## config.mk

```make
export PLATFORM = ihp-sg13g2
export DESIGN_NAME = dcache_dm_flat
export DESIGN_NICKNAME = d
export VERILOG_FILES = /design/src/rtl/dcache_if.sv /design/src/rtl/dcache_dm.sv /design/src/flat_wrapper.sv
export SDC_FILE = /design/constraint.sdc
export NUM_CORES = 1
export LEC_CHECK = 0
export CAP_MARGIN = 20
export CORE_ASPECT_RATIO = 0.6
export CORE_MARGIN = 24
export CORE_UTILIZATION = 25
export CTS_BUF_LIST = sg13g2_buf_8 sg13g2_buf_16
export CTS_CLUSTER_DIAMETER = 50
export CTS_CLUSTER_SIZE = 8
export DETAILED_ROUTE_END_ITERATION = 16
export DONT_BUFFER_PORTS = 1
export GPL_TIMING_DRIVEN = 0
export HOLD_SLACK_MARGIN = 0.08
export MAX_ROUTING_LAYER = Metal4
export PLACE_DENSITY = 0.48
export RECOVER_POWER = 25
export SETUP_SLACK_MARGIN = 0.4
export SLEW_MARGIN = 25
export SYNTH_ARGS = -nofsm -noshare
export SYNTH_HDL_FRONTEND = slang
export SYNTH_SLANG_ARGS = --single-unit
```

## constraint.sdc

```tcl
create_clock -name clock -period 2.7 [get_ports clock]
set_input_delay 0.405 -clock clock [delete_from_list [all_inputs] [get_ports clock]]
set_output_delay 0.405 -clock clock [all_outputs]
set_load 0.02 [all_outputs]
```

## src/rtl/dcache_if.sv

```systemverilog
// dcache_if: CPU load/store and block-memory signals of the direct-mapped data cache
interface dcache_if #(
  parameter int ADDR_W   = 8,
  parameter int WORD_W   = 32,
  parameter int OFFSET_W = 2
);
  localparam int BLOCK_W = WORD_W << OFFSET_W;
  logic                       read;
  logic                       write;
  logic [ADDR_W-1:0]          address;
  logic [WORD_W-1:0]          writedata;
  logic [WORD_W-1:0]          readdata;
  logic                       busywait;
  logic                       mem_read;
  logic                       mem_write;
  logic [ADDR_W-OFFSET_W-1:0] mem_address;
  logic [BLOCK_W-1:0]         mem_writedata;
  logic [BLOCK_W-1:0]         mem_readdata;
  logic                       mem_busywait;
  modport master (
    output read, write, address, writedata, mem_readdata, mem_busywait,
    input  readdata, busywait, mem_read, mem_write, mem_address, mem_writedata
  );
  modport slave (
    input  read, write, address, writedata, mem_readdata, mem_busywait,
    output readdata, busywait, mem_read, mem_write, mem_address, mem_writedata
  );
endinterface

```

## src/rtl/dcache_dm.sv

```systemverilog
// dcache_dm: direct-mapped write-back write-allocate data cache with miss-handling FSM
module dcache_dm #(
  parameter int ADDR_W   = 8,
  parameter int WORD_W   = 32,
  parameter int INDEX_W  = 3,
  parameter int OFFSET_W = 2
) (
  input logic     clock,
  input logic     reset,
  dcache_if.slave bus
);
  localparam int TAG_W = ADDR_W - INDEX_W - OFFSET_W;
  localparam int LINES = 1 << INDEX_W;
  localparam int WORDS = 1 << OFFSET_W;
  typedef enum logic [1:0] {IDLE, WRITEBACK, FETCH, ALLOCATE} state_t;
  state_t                         state_q, state_d;
  logic [LINES-1:0]               valid_q, valid_d, dirty_q, dirty_d;
  logic [TAG_W-1:0]               tag_q [LINES];
  logic [WORDS-1:0][WORD_W-1:0]   data_q [LINES];
  logic [WORDS-1:0][WORD_W-1:0]   fill_q;
  logic [TAG_W-1:0]               tag;
  logic [INDEX_W-1:0]             idx;
  logic [OFFSET_W-1:0]            off;
  logic                           hit, req, write_hit, alloc;
  assign tag       = bus.address[ADDR_W-1 -: TAG_W];
  assign idx       = bus.address[OFFSET_W +: INDEX_W];
  assign off       = bus.address[OFFSET_W-1:0];
  assign hit       = valid_q[idx] && (tag_q[idx] == tag);
  assign req       = bus.read | bus.write;
  assign write_hit = (state_q == IDLE) && bus.write && hit;
  assign alloc     = (state_q == ALLOCATE);
  // Stall is forced low while reset is held so a pending request cannot freeze the CPU
  assign bus.busywait = !reset && ((state_q != IDLE) || (req && !hit));
  assign bus.readdata = (state_q == IDLE && bus.read && !bus.write && hit) ? data_q[idx][off] : '0;
  // Miss sequencing and memory handshake; write-back always precedes the fetch of a dirty line
  always_comb begin
    state_d           = state_q;
    bus.mem_read      = 1'b0;
    bus.mem_write     = 1'b0;
    bus.mem_address   = '0;
    bus.mem_writedata = '0;
    case (state_q)
      IDLE:      if (req && !hit) state_d = (valid_q[idx] && dirty_q[idx]) ? WRITEBACK : FETCH;
      WRITEBACK: begin
        bus.mem_write     = 1'b1;
        bus.mem_address   = {tag_q[idx], idx};
        bus.mem_writedata = data_q[idx];
        state_d           = bus.mem_busywait ? WRITEBACK : FETCH;
      end
      FETCH: begin
        bus.mem_read    = 1'b1;
        bus.mem_address = {tag, idx};
        state_d         = bus.mem_busywait ? FETCH : ALLOCATE;
      end
      default:   state_d = IDLE;
    endcase
  end
  // Line status: allocation installs a clean valid line, a store hit marks it dirty
  always_comb begin
    valid_d = valid_q;
    dirty_d = dirty_q;
    if (alloc) begin
      valid_d[idx] = 1'b1;
      dirty_d[idx] = 1'b0;
    end else if (write_hit) dirty_d[idx] = 1'b1;
  end
  // State and status bits clear asynchronously so an interrupted miss leaves nothing behind
  always_ff @(posedge clock or posedge reset)
    if (reset) begin
      state_q <= IDLE;
      valid_q <= '0;
      dirty_q <= '0;
    end else begin
      state_q <= state_d;
      valid_q <= valid_d;
      dirty_q <= dirty_d;
    end
  // Block storage: capture the fetched block, install it on allocate, merge store words on hit
  always_ff @(posedge clock) begin
    if (state_q == FETCH && !bus.mem_busywait) fill_q <= bus.mem_readdata;
    if (alloc) begin
      data_q[idx] <= fill_q;
      tag_q[idx]  <= tag;
    end else if (write_hit) data_q[idx][off] <= bus.writedata;
  end
endmodule

```

## src/flat_wrapper.sv

```systemverilog
// flat-port wrapper written by rule: the top's interface ports become plain ports
module dcache_dm_flat 
#(
  parameter int ADDR_W   = 8,
  parameter int WORD_W   = 32,
  parameter int INDEX_W  = 3,
  parameter int OFFSET_W = 2
)
  (clock, reset, bus_read, bus_write, bus_address, bus_writedata, bus_mem_readdata, bus_mem_busywait, bus_readdata, bus_busywait, bus_mem_read, bus_mem_write, bus_mem_address, bus_mem_writedata);
  dcache_if #(.ADDR_W(ADDR_W), .WORD_W(WORD_W), .OFFSET_W(OFFSET_W)) bus_i ();
  input logic clock;
  input logic reset;
  input wire logic [$bits(bus_i.read)-1:0] bus_read;
  input wire logic [$bits(bus_i.write)-1:0] bus_write;
  input wire logic [$bits(bus_i.address)-1:0] bus_address;
  input wire logic [$bits(bus_i.writedata)-1:0] bus_writedata;
  input wire logic [$bits(bus_i.mem_readdata)-1:0] bus_mem_readdata;
  input wire logic [$bits(bus_i.mem_busywait)-1:0] bus_mem_busywait;
  output wire logic [$bits(bus_i.readdata)-1:0] bus_readdata;
  output wire logic [$bits(bus_i.busywait)-1:0] bus_busywait;
  output wire logic [$bits(bus_i.mem_read)-1:0] bus_mem_read;
  output wire logic [$bits(bus_i.mem_write)-1:0] bus_mem_write;
  output wire logic [$bits(bus_i.mem_address)-1:0] bus_mem_address;
  output wire logic [$bits(bus_i.mem_writedata)-1:0] bus_mem_writedata;
  assign bus_i.read = bus_read;
  assign bus_i.write = bus_write;
  assign bus_i.address = bus_address;
  assign bus_i.writedata = bus_writedata;
  assign bus_i.mem_readdata = bus_mem_readdata;
  assign bus_i.mem_busywait = bus_mem_busywait;
  assign bus_readdata = bus_i.readdata;
  assign bus_busywait = bus_i.busywait;
  assign bus_mem_read = bus_i.mem_read;
  assign bus_mem_write = bus_i.mem_write;
  assign bus_mem_address = bus_i.mem_address;
  assign bus_mem_writedata = bus_i.mem_writedata;
  dcache_dm #(.ADDR_W(ADDR_W), .WORD_W(WORD_W), .INDEX_W(INDEX_W), .OFFSET_W(OFFSET_W)) u_core (.clock(clock), .reset(reset), .bus(bus_i));
endmodule
```

Word-level counts from Yosys, hierarchy flattened
Memory sizes are Yosys's and may differ from the RTL's.
Index checks and enable logic that the tools add are counted.
- bits in registers: 146
- RAM bits: 1048
- latch bits: 0
- memories kept: 2
- ROM bits: 0
- $lt $le $gt $ge: 4
- bitwise operators: 133
- eq/ne operators: 5
- shift-type cells: 0
- add/subtract/negate cells: 0
- multipliers: 0
- muxes and demuxes: 155
- div/mod/pow operators: 0
- reduce and logical (&&, ||, !) cells: 20
- memories (memory ; depth ; bits a word ; rd ports ; clocked after memory_dff ; write ports ; line ; source):
    u_core.data_q ; 8 ; 128 ; 1 ; 0 ; 1 ; dcache_dm.sv:19 ; logic [WORDS-1:0][WORD_W-1:0] data_q [LINES];
    u_core.tag_q ; 8 ; 3 ; 1 ; 0 ; 1 ; dcache_dm.sv:18 ; logic [TAG_W-1:0] tag_q [LINES];
- operator list (operator ; count):
    $mux 128 ; 2
    $mux 1 ; 138
    $or 1x1->1 ; 129
    $mux 32 ; 3
    $bmux 32 s2 ; 1
    $demux 32 s2 ; 1
    $mux 8 ; 2
    $or 8x8->8 ; 2
    $logic_and 1x1->1 ; 12
    $pmux 6 s2 ; 1
    $and 8x8->8 ; 1
    $not 8->8 ; 1
    $bmux 1 s3 ; 2
    $mux 2 ; 3
    $pmux 2 s3 ; 1
    $eq 2x2->1 const B ; 2
    $logic_not 1->1 ; 4
    $lt 3x4->1 const B ; 1
    $reduce_bool 2->1 ; 2
    $demux 1 s3 ; 1
    $eq 3x3->1 ; 1
    $ge 3x1->1 const B ; 1
    $lt 2x3->1 const B ; 1
    $eq 2x1->1 const B ; 1
    other kinds (4) ; 4

Depth between registers and ports, before layout
Gate-level depths: netlist (run 1).
- depth after elaboration: 8
- depth in mapped cells: 15

Worst setup path before layout (run 1)
No wires, ideal clock.
- path type: input -> output
- from: input port bus_address[4]
- to: output port bus_readdata[17]
- path slack: 0.461 ns
- path buffers: 7
- stages on the path: 14
- arrival: 1.834 ns
- cells stage by stage: buf_8 -> buf_16 -> mux2_1 -> mux4_1 -> xor2_1 -> or2_1 -> buf_4 -> buf_16 -> buf_16 -> nor3_2 -> nand3_1 -> buf_4 -> buf_8 -> nor2_2
- longest elaborated chain between the ends: 5
- RTL lines (item ; line ; source):
    from (decl) ; flat_wrapper.sv:15 ; input wire logic [$bits(bus_i.address)-1:0] bus_address;
    $mem_v2 8x3 / $bmux 1 s3 (equally long branches) ; n/a ;
    $eq 3x3->1 / $mux 1 (equally long branches) ; dcache_dm.sv:28 ; assign hit = valid_q[idx] && (tag_q[idx] == tag);
    $logic_and 1x1->1 ; dcache_dm.sv:28 ;
    $logic_and 1x1->1 ; dcache_dm.sv:34 ; assign bus.readdata = (state_q == IDLE && bus.read && !bus.write && hit) ? data_q[idx][off] : '0;
    $mux 32 (*) ; dcache_dm.sv:34 ;
    to (decl) ; flat_wrapper.sv:19 ; output wire logic [$bits(bus_i.readdata)-1:0] bus_readdata;
Every way passes the cells marked *; elsewhere a longest branch is shown, timed or not. The select of a mux whose other input is x is not followed.

Final worst setup path (run 1)
- from: input port bus_address[2]
- to: memory u_core.data_q[3][11] (netlist name)
- longest elaborated chain between the ends: 8
- RTL lines (item ; line ; source):
    $mem_v2 8x3 / $bmux 1 s3 (equally long branches) ; n/a ;
    $eq 3x3->1 / $mux 1 (equally long branches) ; dcache_dm.sv:28 ;
    $logic_and 1x1->1 ; dcache_dm.sv:28 ;
    $logic_and 1x1->1 ; dcache_dm.sv:30 ; assign write_hit = (state_q == IDLE) && bus.write && hit;
    $mux 1 ; dcache_dm.sv:84 ; end else if (write_hit) data_q[idx][off] <= bus.writedata;
    $mux 1 ; dcache_dm.sv:81 ; if (alloc) begin
    $mux 128 (not written as such) ; dcache_dm.sv:84 ;
    $mux 1 (no line) / $or 1x1->1 (equally long branches) ; n/a ;
    to (decl) ; dcache_dm.sv:19 ;
Parallel ways exist; a longest one is shown, timed or not. The select of a mux whose other input is x is not followed.

==> flow_metrics.tcl, run 1 <==
set metrics [dict create \
    status "finished with violations" \
    violations "max-fanout violations, negative setup slack" \
    fin_crit_ps 3120 \
    setup_slack_ps -422 \
    worst_path_largest_cell_delay_ps 820 \
    comb_power_share 0.235 \
    totalWireLength_mm 759 \
    cts_root_buf "buf_16" \
    critPathMaxFanout 8 \
    grt_max_degree 9 \
    initialDrtViolationCount 13100 \
    fp.dieH_um 587 \
    cpMostUsedCell "buf_8" \
    whs_endpoint "u_core.tag_q[4][2]" \
    grt_pass1_vias 63900 \
    critPathKind "in -> reg" \
    nWellTaps 0 \
    vias_per_cell 7.98 \
    die_w_um 947 \
    grt_pass1_wl_mm 917 \
    r2r_cells 17 \
    critPathLaunchType "input port" \
    std_cell_rows 142 \
    internal_power_mw 56.0 \
    hold_viol_final 0 \
    clkSinkCount 1194 \
    r2r-end "u_core.data_q[3][11]" \
    yosysTopAreaCellShare 0.483 \
    drive_gt1_frac 0.145 \
    syn_area_per_cell_um2 18.2 \
    cts_made_buffers 204 \
    finalSetupTns_ps -131960 \
    critPathRequiredTime_ps 3010 \
    rsz0062_at_grt "true" \
    power_switching_mw 19.9 \
    slew-limit-headroom 0.599 \
    synthTopCellsByArea "dfrbpq_1 48%, a21o_1 11%, o21ai_1 8.1%" \
    drv_fanout 7 \
    gp_congestion 0.739 \
    initial_core_util 0.251 \
    cp_top_family "buffers and inverters" \
    worstPathArrival_ps 3430 \
    first_pass_iters 11 \
    wl_per_cell_um 83.5 \
    crit_path_end_kind "register" \
    syn_inst 6671 \
    p_per_area_nw_per_um2 478 \
    max_freq_mhz 320 \
    dp.final_hpwl_mm 613 \
    hold_path_depth 2 \
    ys_seq_area_frac 0.483 \
    final_antenna_net_count 0 \
    power_switching_share 0.262 \
    synth-seq-cells 1194 \
    hold_path.class "in -> reg" \
    die_area_um2 556000 \
    fin_nets 9177 \
    synth_top_cell_by_area "dfrbpq_1" \
    antenna_found_initial 23 \
    total_power_mw 76.0 \
    io_buffer_count 0 \
    r2r-start "u_core.tag_q[0][0]" \
    finalMaxSlewViolations 0 \
    overflow 0 \
    min_period_over_period 1.16 \
    r2r_slack_ps -260 \
    post-place-ws_ps -3370 \
    clock_latency_ps 440 \
    cts_tree "done" \
    ys_warn_count 1 \
    cap_violations 0 \
    cellLeakagePower_nw 21400 \
    core_um2 482000 \
    clock_path_buffers 4 \
    vias 72500 \
    peakVddDrop_mv 12.2 \
    nFillCells 30800 \
    finClkSkew_ps 20.4 \
    drc_errors 0 \
    tightest_slew_ps 1010 \
    path_clk_slew_ps 30 \
    crit_slowest_cell "nand4_1" \
    p_seq_frac 0.517 \
    worst-path-buf-inv 14 \
    area_growth_pct 31.2 \
    boundaryPins 342 \
    fin_util 0.330 \
    crit_chain "buf_8 > inv_1 > buf_4 > buf_8 > a21oi_1 > a221oi_1 > buf_2 > xor2_1 > buf_2 > nand4_1 > buf_8 > buf_8 > buf_8 > buf_8 > buf_16 > buf_4 > buf_16 > buf_16 > o21ai_1 > a21o_1" \
    htree_num_levels 5 \
    netlist_area_um2 121000 \
    synth_cell_type_count 35 \
    grt_use_total 0.231 \
    min-delay-start "bus_address[7]" \
    finalSetupViolCount 780 \
    clock_power_share 0.248 \
]
metal layers:
layer,share of wire,wire (µm),global-route usage
Metal5,0,0,-
Metal4,0.086,65300,0.00529
Metal3,0.58,442000,0.362
Metal2,0.33,252000,0.294
registers in the layout, indices dropped and copies added (netlist names):
name / cells
u_core.fill_q: 128
u_core.state_q: 2
u_core.dirty_q: 8
u_core.tag_q: 24
u_core.valid_q: 8
u_core.data_q: 1024
synth_stat cells:
cell type and number:
inv_2 1, nor3_1 22, and4_1 6, buf_1 404
nor2_1 128, a22oi_1 147, inv_1 31, nor4_1 1
mux2_1 326, or4_1 2, nand2b_1 8, nor2b_1 7
tiehi 1, nor3_2 1, buf_8 209, buf_2 97
xnor2_1 2, buf_16 33, o21ai_1 1077, and2_1 216
a221oi_1 82, a21oi_2 10, mux4_1 152, nor2b_2 17
or2_1 13, buf_4 35, xor2_1 3, dfrbpq_1 1194
nand3_1 4, a21o_1 1034, and3_1 1, nand2_1 1316
a21oi_1 73, nand4_1 3, nor2_2 15
placed cells by master (no fill, tap or decap), types with 43 or more instances in the layout:
master | synthesis | layout
a22oi_1 | 147 | 147
nor2_1 | 128 | 62
mux4_1 | 152 | 152
a221oi_1 | 82 | 82
buf_4 | 35 | 112
nand2_1 | 1316 | 1312
and2_1 | 216 | 179
buf_8 | 209 | 343
a21o_1 | 1034 | 1034
o21ai_1 | 1077 | 1077
a21oi_1 | 73 | 43
mux2_1 | 326 | 311
nor2_2 | 15 | 81
buf_16 | 33 | 445
buf_2 | 97 | 195
dfrbpq_1 | 1194 | 1192
buf_1 | 404 | 726
inv_1 | 31 | 52
tiehi | 1 | 1176
dlygate4sd3_1 | 0 | 133
power groups by stage:
| stage | combinational, mW | clock, mW | sequential, mW |
|---|---|---|---|
| after floorplan | 9.59 | 0 | 37.9 |
| after global placement | 14.3 | 0 | 38.8 |
| after detailed placement | 15.3 | 0 | 39.1 |
| after CTS | 16.8 | 18.3 | 38.9 |
| after global routing | 18.3 | 19.0 | 39.6 |
| final | 17.9 | 18.8 | 39.3 |
kinds of logic (layout without fill, tap and decap cells):
group,count (synthesis),in the layout,share of synthesized area
AOI/OAI and AO/OA,2423,2423,0.219
and+or+nand+nor,1760,1760,0.111
DFF,1194,1194,0.483
buffers and inverters,810,2026,0.0901
muxes,478,478,0.0966
xor gates and xnor gates,5,5,0.000599
other,1,1203,0.0000599
through the flow:
step,instances,area [µm²],hold WS (ps)
global route,9070,159000,121
detailed placement,8379,134000,276
floorplan,7846,130000,261
CTS,9014,157000,85.2
global placement,7846,130000,270
finish,9089,159000,222
worst max path at each step:
stage	from	end	slack (ps)	cells past startpoint
2_1_floorplan	bus_address[4]	bus_readdata[17]	460	14
3_3_place_gp	bus_address[3]	bus_readdata[28]	-1340	10
3_5_place_dp	bus_address[3]	bus_readdata[28]	-3370	17
4_1_cts	u_core.tag_q[5][2]	bus_readdata[25]	-370	15
5_1_grt	u_core.tag_q[1][2]	bus_readdata[25]	-420	15
6_report	bus_address[2]	u_core.data_q[3][11]	-420	20
repair_timing:
action                      CTS  global route
resized for setup          1089           228
hold buffers                133             0
pin swaps                   128           123
hold endpoints to repair    133             0
cloned                        0             0
setup buffers               238            48
setup endpoints to repair  1322          1303
area by class of cell:
class / instances / area (µm²) / share of cell area
multi-input cells: 4666 / 52300 / 0.329
tie cells: 1176 / 8530 / 0.0537
diodes: 27 / 147 / 0.000924
clock buffers: 224 / 10000 / 0.0629
flip-flops and latches: 1194 / 58500 / 0.368
inverters: 32 / 189 / 0.00119
plain buffers: 778 / 13500 / 0.0849
clock inverters: 40 / 269 / 0.00169
repair buffers: 952 / 15600 / 0.0981
Note: power is estimated with default switching activity, not from simulation.
==> inputs of run 2 (changes only) <==
--- a/config.mk
+++ b/config.mk
@@ -14,7 +14,6 @@
 export CTS_CLUSTER_SIZE = 8
 export DETAILED_ROUTE_END_ITERATION = 16
 export DONT_BUFFER_PORTS = 1
-export GPL_TIMING_DRIVEN = 0
 export HOLD_SLACK_MARGIN = 0.08
 export MAX_ROUTING_LAYER = Metal4
 export PLACE_DENSITY = 0.48
==> flow_metrics.tcl, run 2 (same netlist as run 1, synthesis figures left out) <==
set metrics [dict create \
    r2r-end "u_core.data_q[7][114]" \
    p_per_area_nw_per_um2 450 \
    fin_nets 9570 \
    finalSetupViolCount 968 \
    cpMostUsedCell "buf_16" \
    whs_endpoint "u_core.data_q[7][126]" \
    cts_root_buf "buf_16" \
    dr_wl_metal3_mm 246 \
    worst-path-buf-inv 27 \
    clkSinkCount 1194 \
    r2r_slack_ps 130 \
    finClkSkew_ps 17.5 \
    grt_use_total 0.137 \
    power_switching_mw 17.0 \
    routedLengthmetal2_mm 194 \
    overflow 0 \
    gp_congestion 0.617 \
    hold_path.class "in -> reg" \
    std_cell_rows 142 \
    total_power_mw 75.1 \
    finalSetupTns_ps -200500 \
    whs_ps 229 \
    totalWireLength_mm 452 \
    fin_crit_ps 3150 \
    vias 59400 \
    fp.dieH_um 587 \
    initialDrtViolationCount 3695 \
    path_clk_slew_ps 30 \
    grt_pass1_vias 62100 \
    clock_latency_ps 420 \
    antenna_found_initial 3 \
    cts_made_buffers 218 \
    grt_max_degree 92 \
    grt_pass1_wl_mm 602 \
    crit_slowest_cell "a221oi_1" \
    die_area_um2 556000 \
    cp_top_family "buffers and inverters" \
    cts_tree "done" \
    critPathLaunchType "input port" \
    slew-limit-headroom 0.794 \
    clock_path_buffers 4 \
    final_common_cell "nand2_1" \
    first_pass_iters 7 \
    cellLeakagePower_nw 21100 \
    layout_common_cells "1315 x nand2_1, 1194 x dfrbpq_1, 1176 x tiehi" \
    io_buffer_count 0 \
    initial_core_util 0.251 \
    worstPathArrival_ps 3440 \
    core_um2 482000 \
    comb_power_share 0.208 \
    vias_per_cell 6.25 \
    placed_area_um2 140000 \
    drive_gt1_frac 0.169 \
    cap_violations 0 \
    internal_power_mw 58.1 \
    critPathRequiredTime_ps 2990 \
    boundaryPins 342 \
    area_growth_pct 37.8 \
    wl_per_cell_um 47.5 \
    violations "max-fanout violations, negative setup slack" \
    final_antenna_net_count 0 \
    min_period_over_period 1.17 \
    min-delay-start "bus_writedata[30]" \
    finish.instance_area_um2 167000 \
    drc_errors 0 \
    tightest_slew_ps 517 \
    clock_power_share 0.271 \
    reg_top3 "u_core.data_q (1024), u_core.fill_q (128), u_core.tag_q (24)" \
    hold_viol_final 0 \
    crit_path_end_kind "register" \
    critPathMaxFanout 44 \
    p_seq_frac 0.520 \
    critPathKind "in -> reg" \
    hold_path_depth 3 \
    r2r_cells 24 \
    top_register "u_core.data_q" \
    nWellTaps 0 \
    setup_slack_ps -451 \
    power_switching_share 0.226 \
    die_w_um 947 \
    finalMaxSlewViolations 0 \
    largest_reg_flops 1024 \
    dp.final_hpwl_mm 346 \
    route.metal4.wl_mm 11.9 \
    htree_num_levels 5 \
    status "finished with violations" \
    peakVddDrop_mv 20.7 \
    max_freq_mhz 317 \
    worst_path_largest_cell_delay_ps 190 \
    rsz0062_at_grt "true" \
    r2r-start "u_core.tag_q[0][0]" \
    drv_fanout 1 \
]
[run 2: timing repair]
item / CTS / global route
setup endpoints to repair: 1234 / 1221
hold buffers: 141 / 0
gates resized for setup: 538 / 435
cloned: 2 / 0
hold endpoints to repair: 162 / 0
setup buffers: 134 / 94
pin swaps: 303 / 528
[run 2: final cells by class]
class | count | area, µm²
Sequential cell | 1194 | 58500
Fill cell | 30300 | 315000
Clock inverter | 60 | 428
Clock buffer | 257 | 11400
Multi-Input combinational cell | 4666 | 52100
Timing Repair Buffer | 2109 | 35800
Antenna cell | 13 | 70.8
Inverter | 32 | 192
Tie cell | 1176 | 8530
[run 2: worst max path at each step]
stage                              start               endpoint  slack, ps  cells after the start
after floorplan           bus_address[4]       bus_readdata[17]        460                     14
after global placement    bus_address[3]       bus_readdata[19]      -1320                     12
after detailed placement  bus_address[3]       bus_readdata[19]      -2810                     19
after CTS                 bus_address[3]       bus_readdata[12]       -710                     23
after global routing      bus_address[3]  u_core.data_q[7][111]       -700                     33
final                     bus_address[3]  u_core.data_q[7][114]       -450                     34
[run 2: power groups by stage]
stage / Combinational, mW / Sequential, mW / Clock [mW]
floorplan: 9.59 / 37.9 / 0
global placement: 14.2 / 38.9 / 0
detailed placement: 14.4 / 39.2 / 0
global route: 16.9 / 39.6 / 21.1
CTS: 15.2 / 39.0 / 20.3
finish: 15.6 / 39.1 / 20.4
[run 2: metrics by stage]
stage,worst slack [ps],cells,util
2_1_floorplan,461,7846,-
3_3_place_gp,-1320,8746,0.290
3_5_place_dp,-2810,8774,0.291
4_1_cts,-710,9368,0.333
5_1_grt,-702,9503,0.346
6_report,-451,9507,0.346
[run 2: worst register-to-register path, stage by stage (launching register included)]
cell	delay, ps
dfrbpq_1	180
mux2_1	120
a21o_1	120
a221oi_1	190
buf_2	140
xnor2_1	80
buf_1	80
buf_1	70
buf_1	60
buf_2	70
buf_1	60
buf_1	60
buf_1	60
buf_1	60
buf_2	80
buf_1	70
buf_2	80
nor2_2	140
buf_8	130
buf_1	80
a21oi_2	100
buf_8	110
buf_16	80
buf_16	90
a21o_1	130
[run 2: metal layers]
layer   part of all wire  GRT usage
Metal4             0.026    0.00106
Metal2              0.43      0.195
Metal3              0.54      0.201
Metal5                 0          -
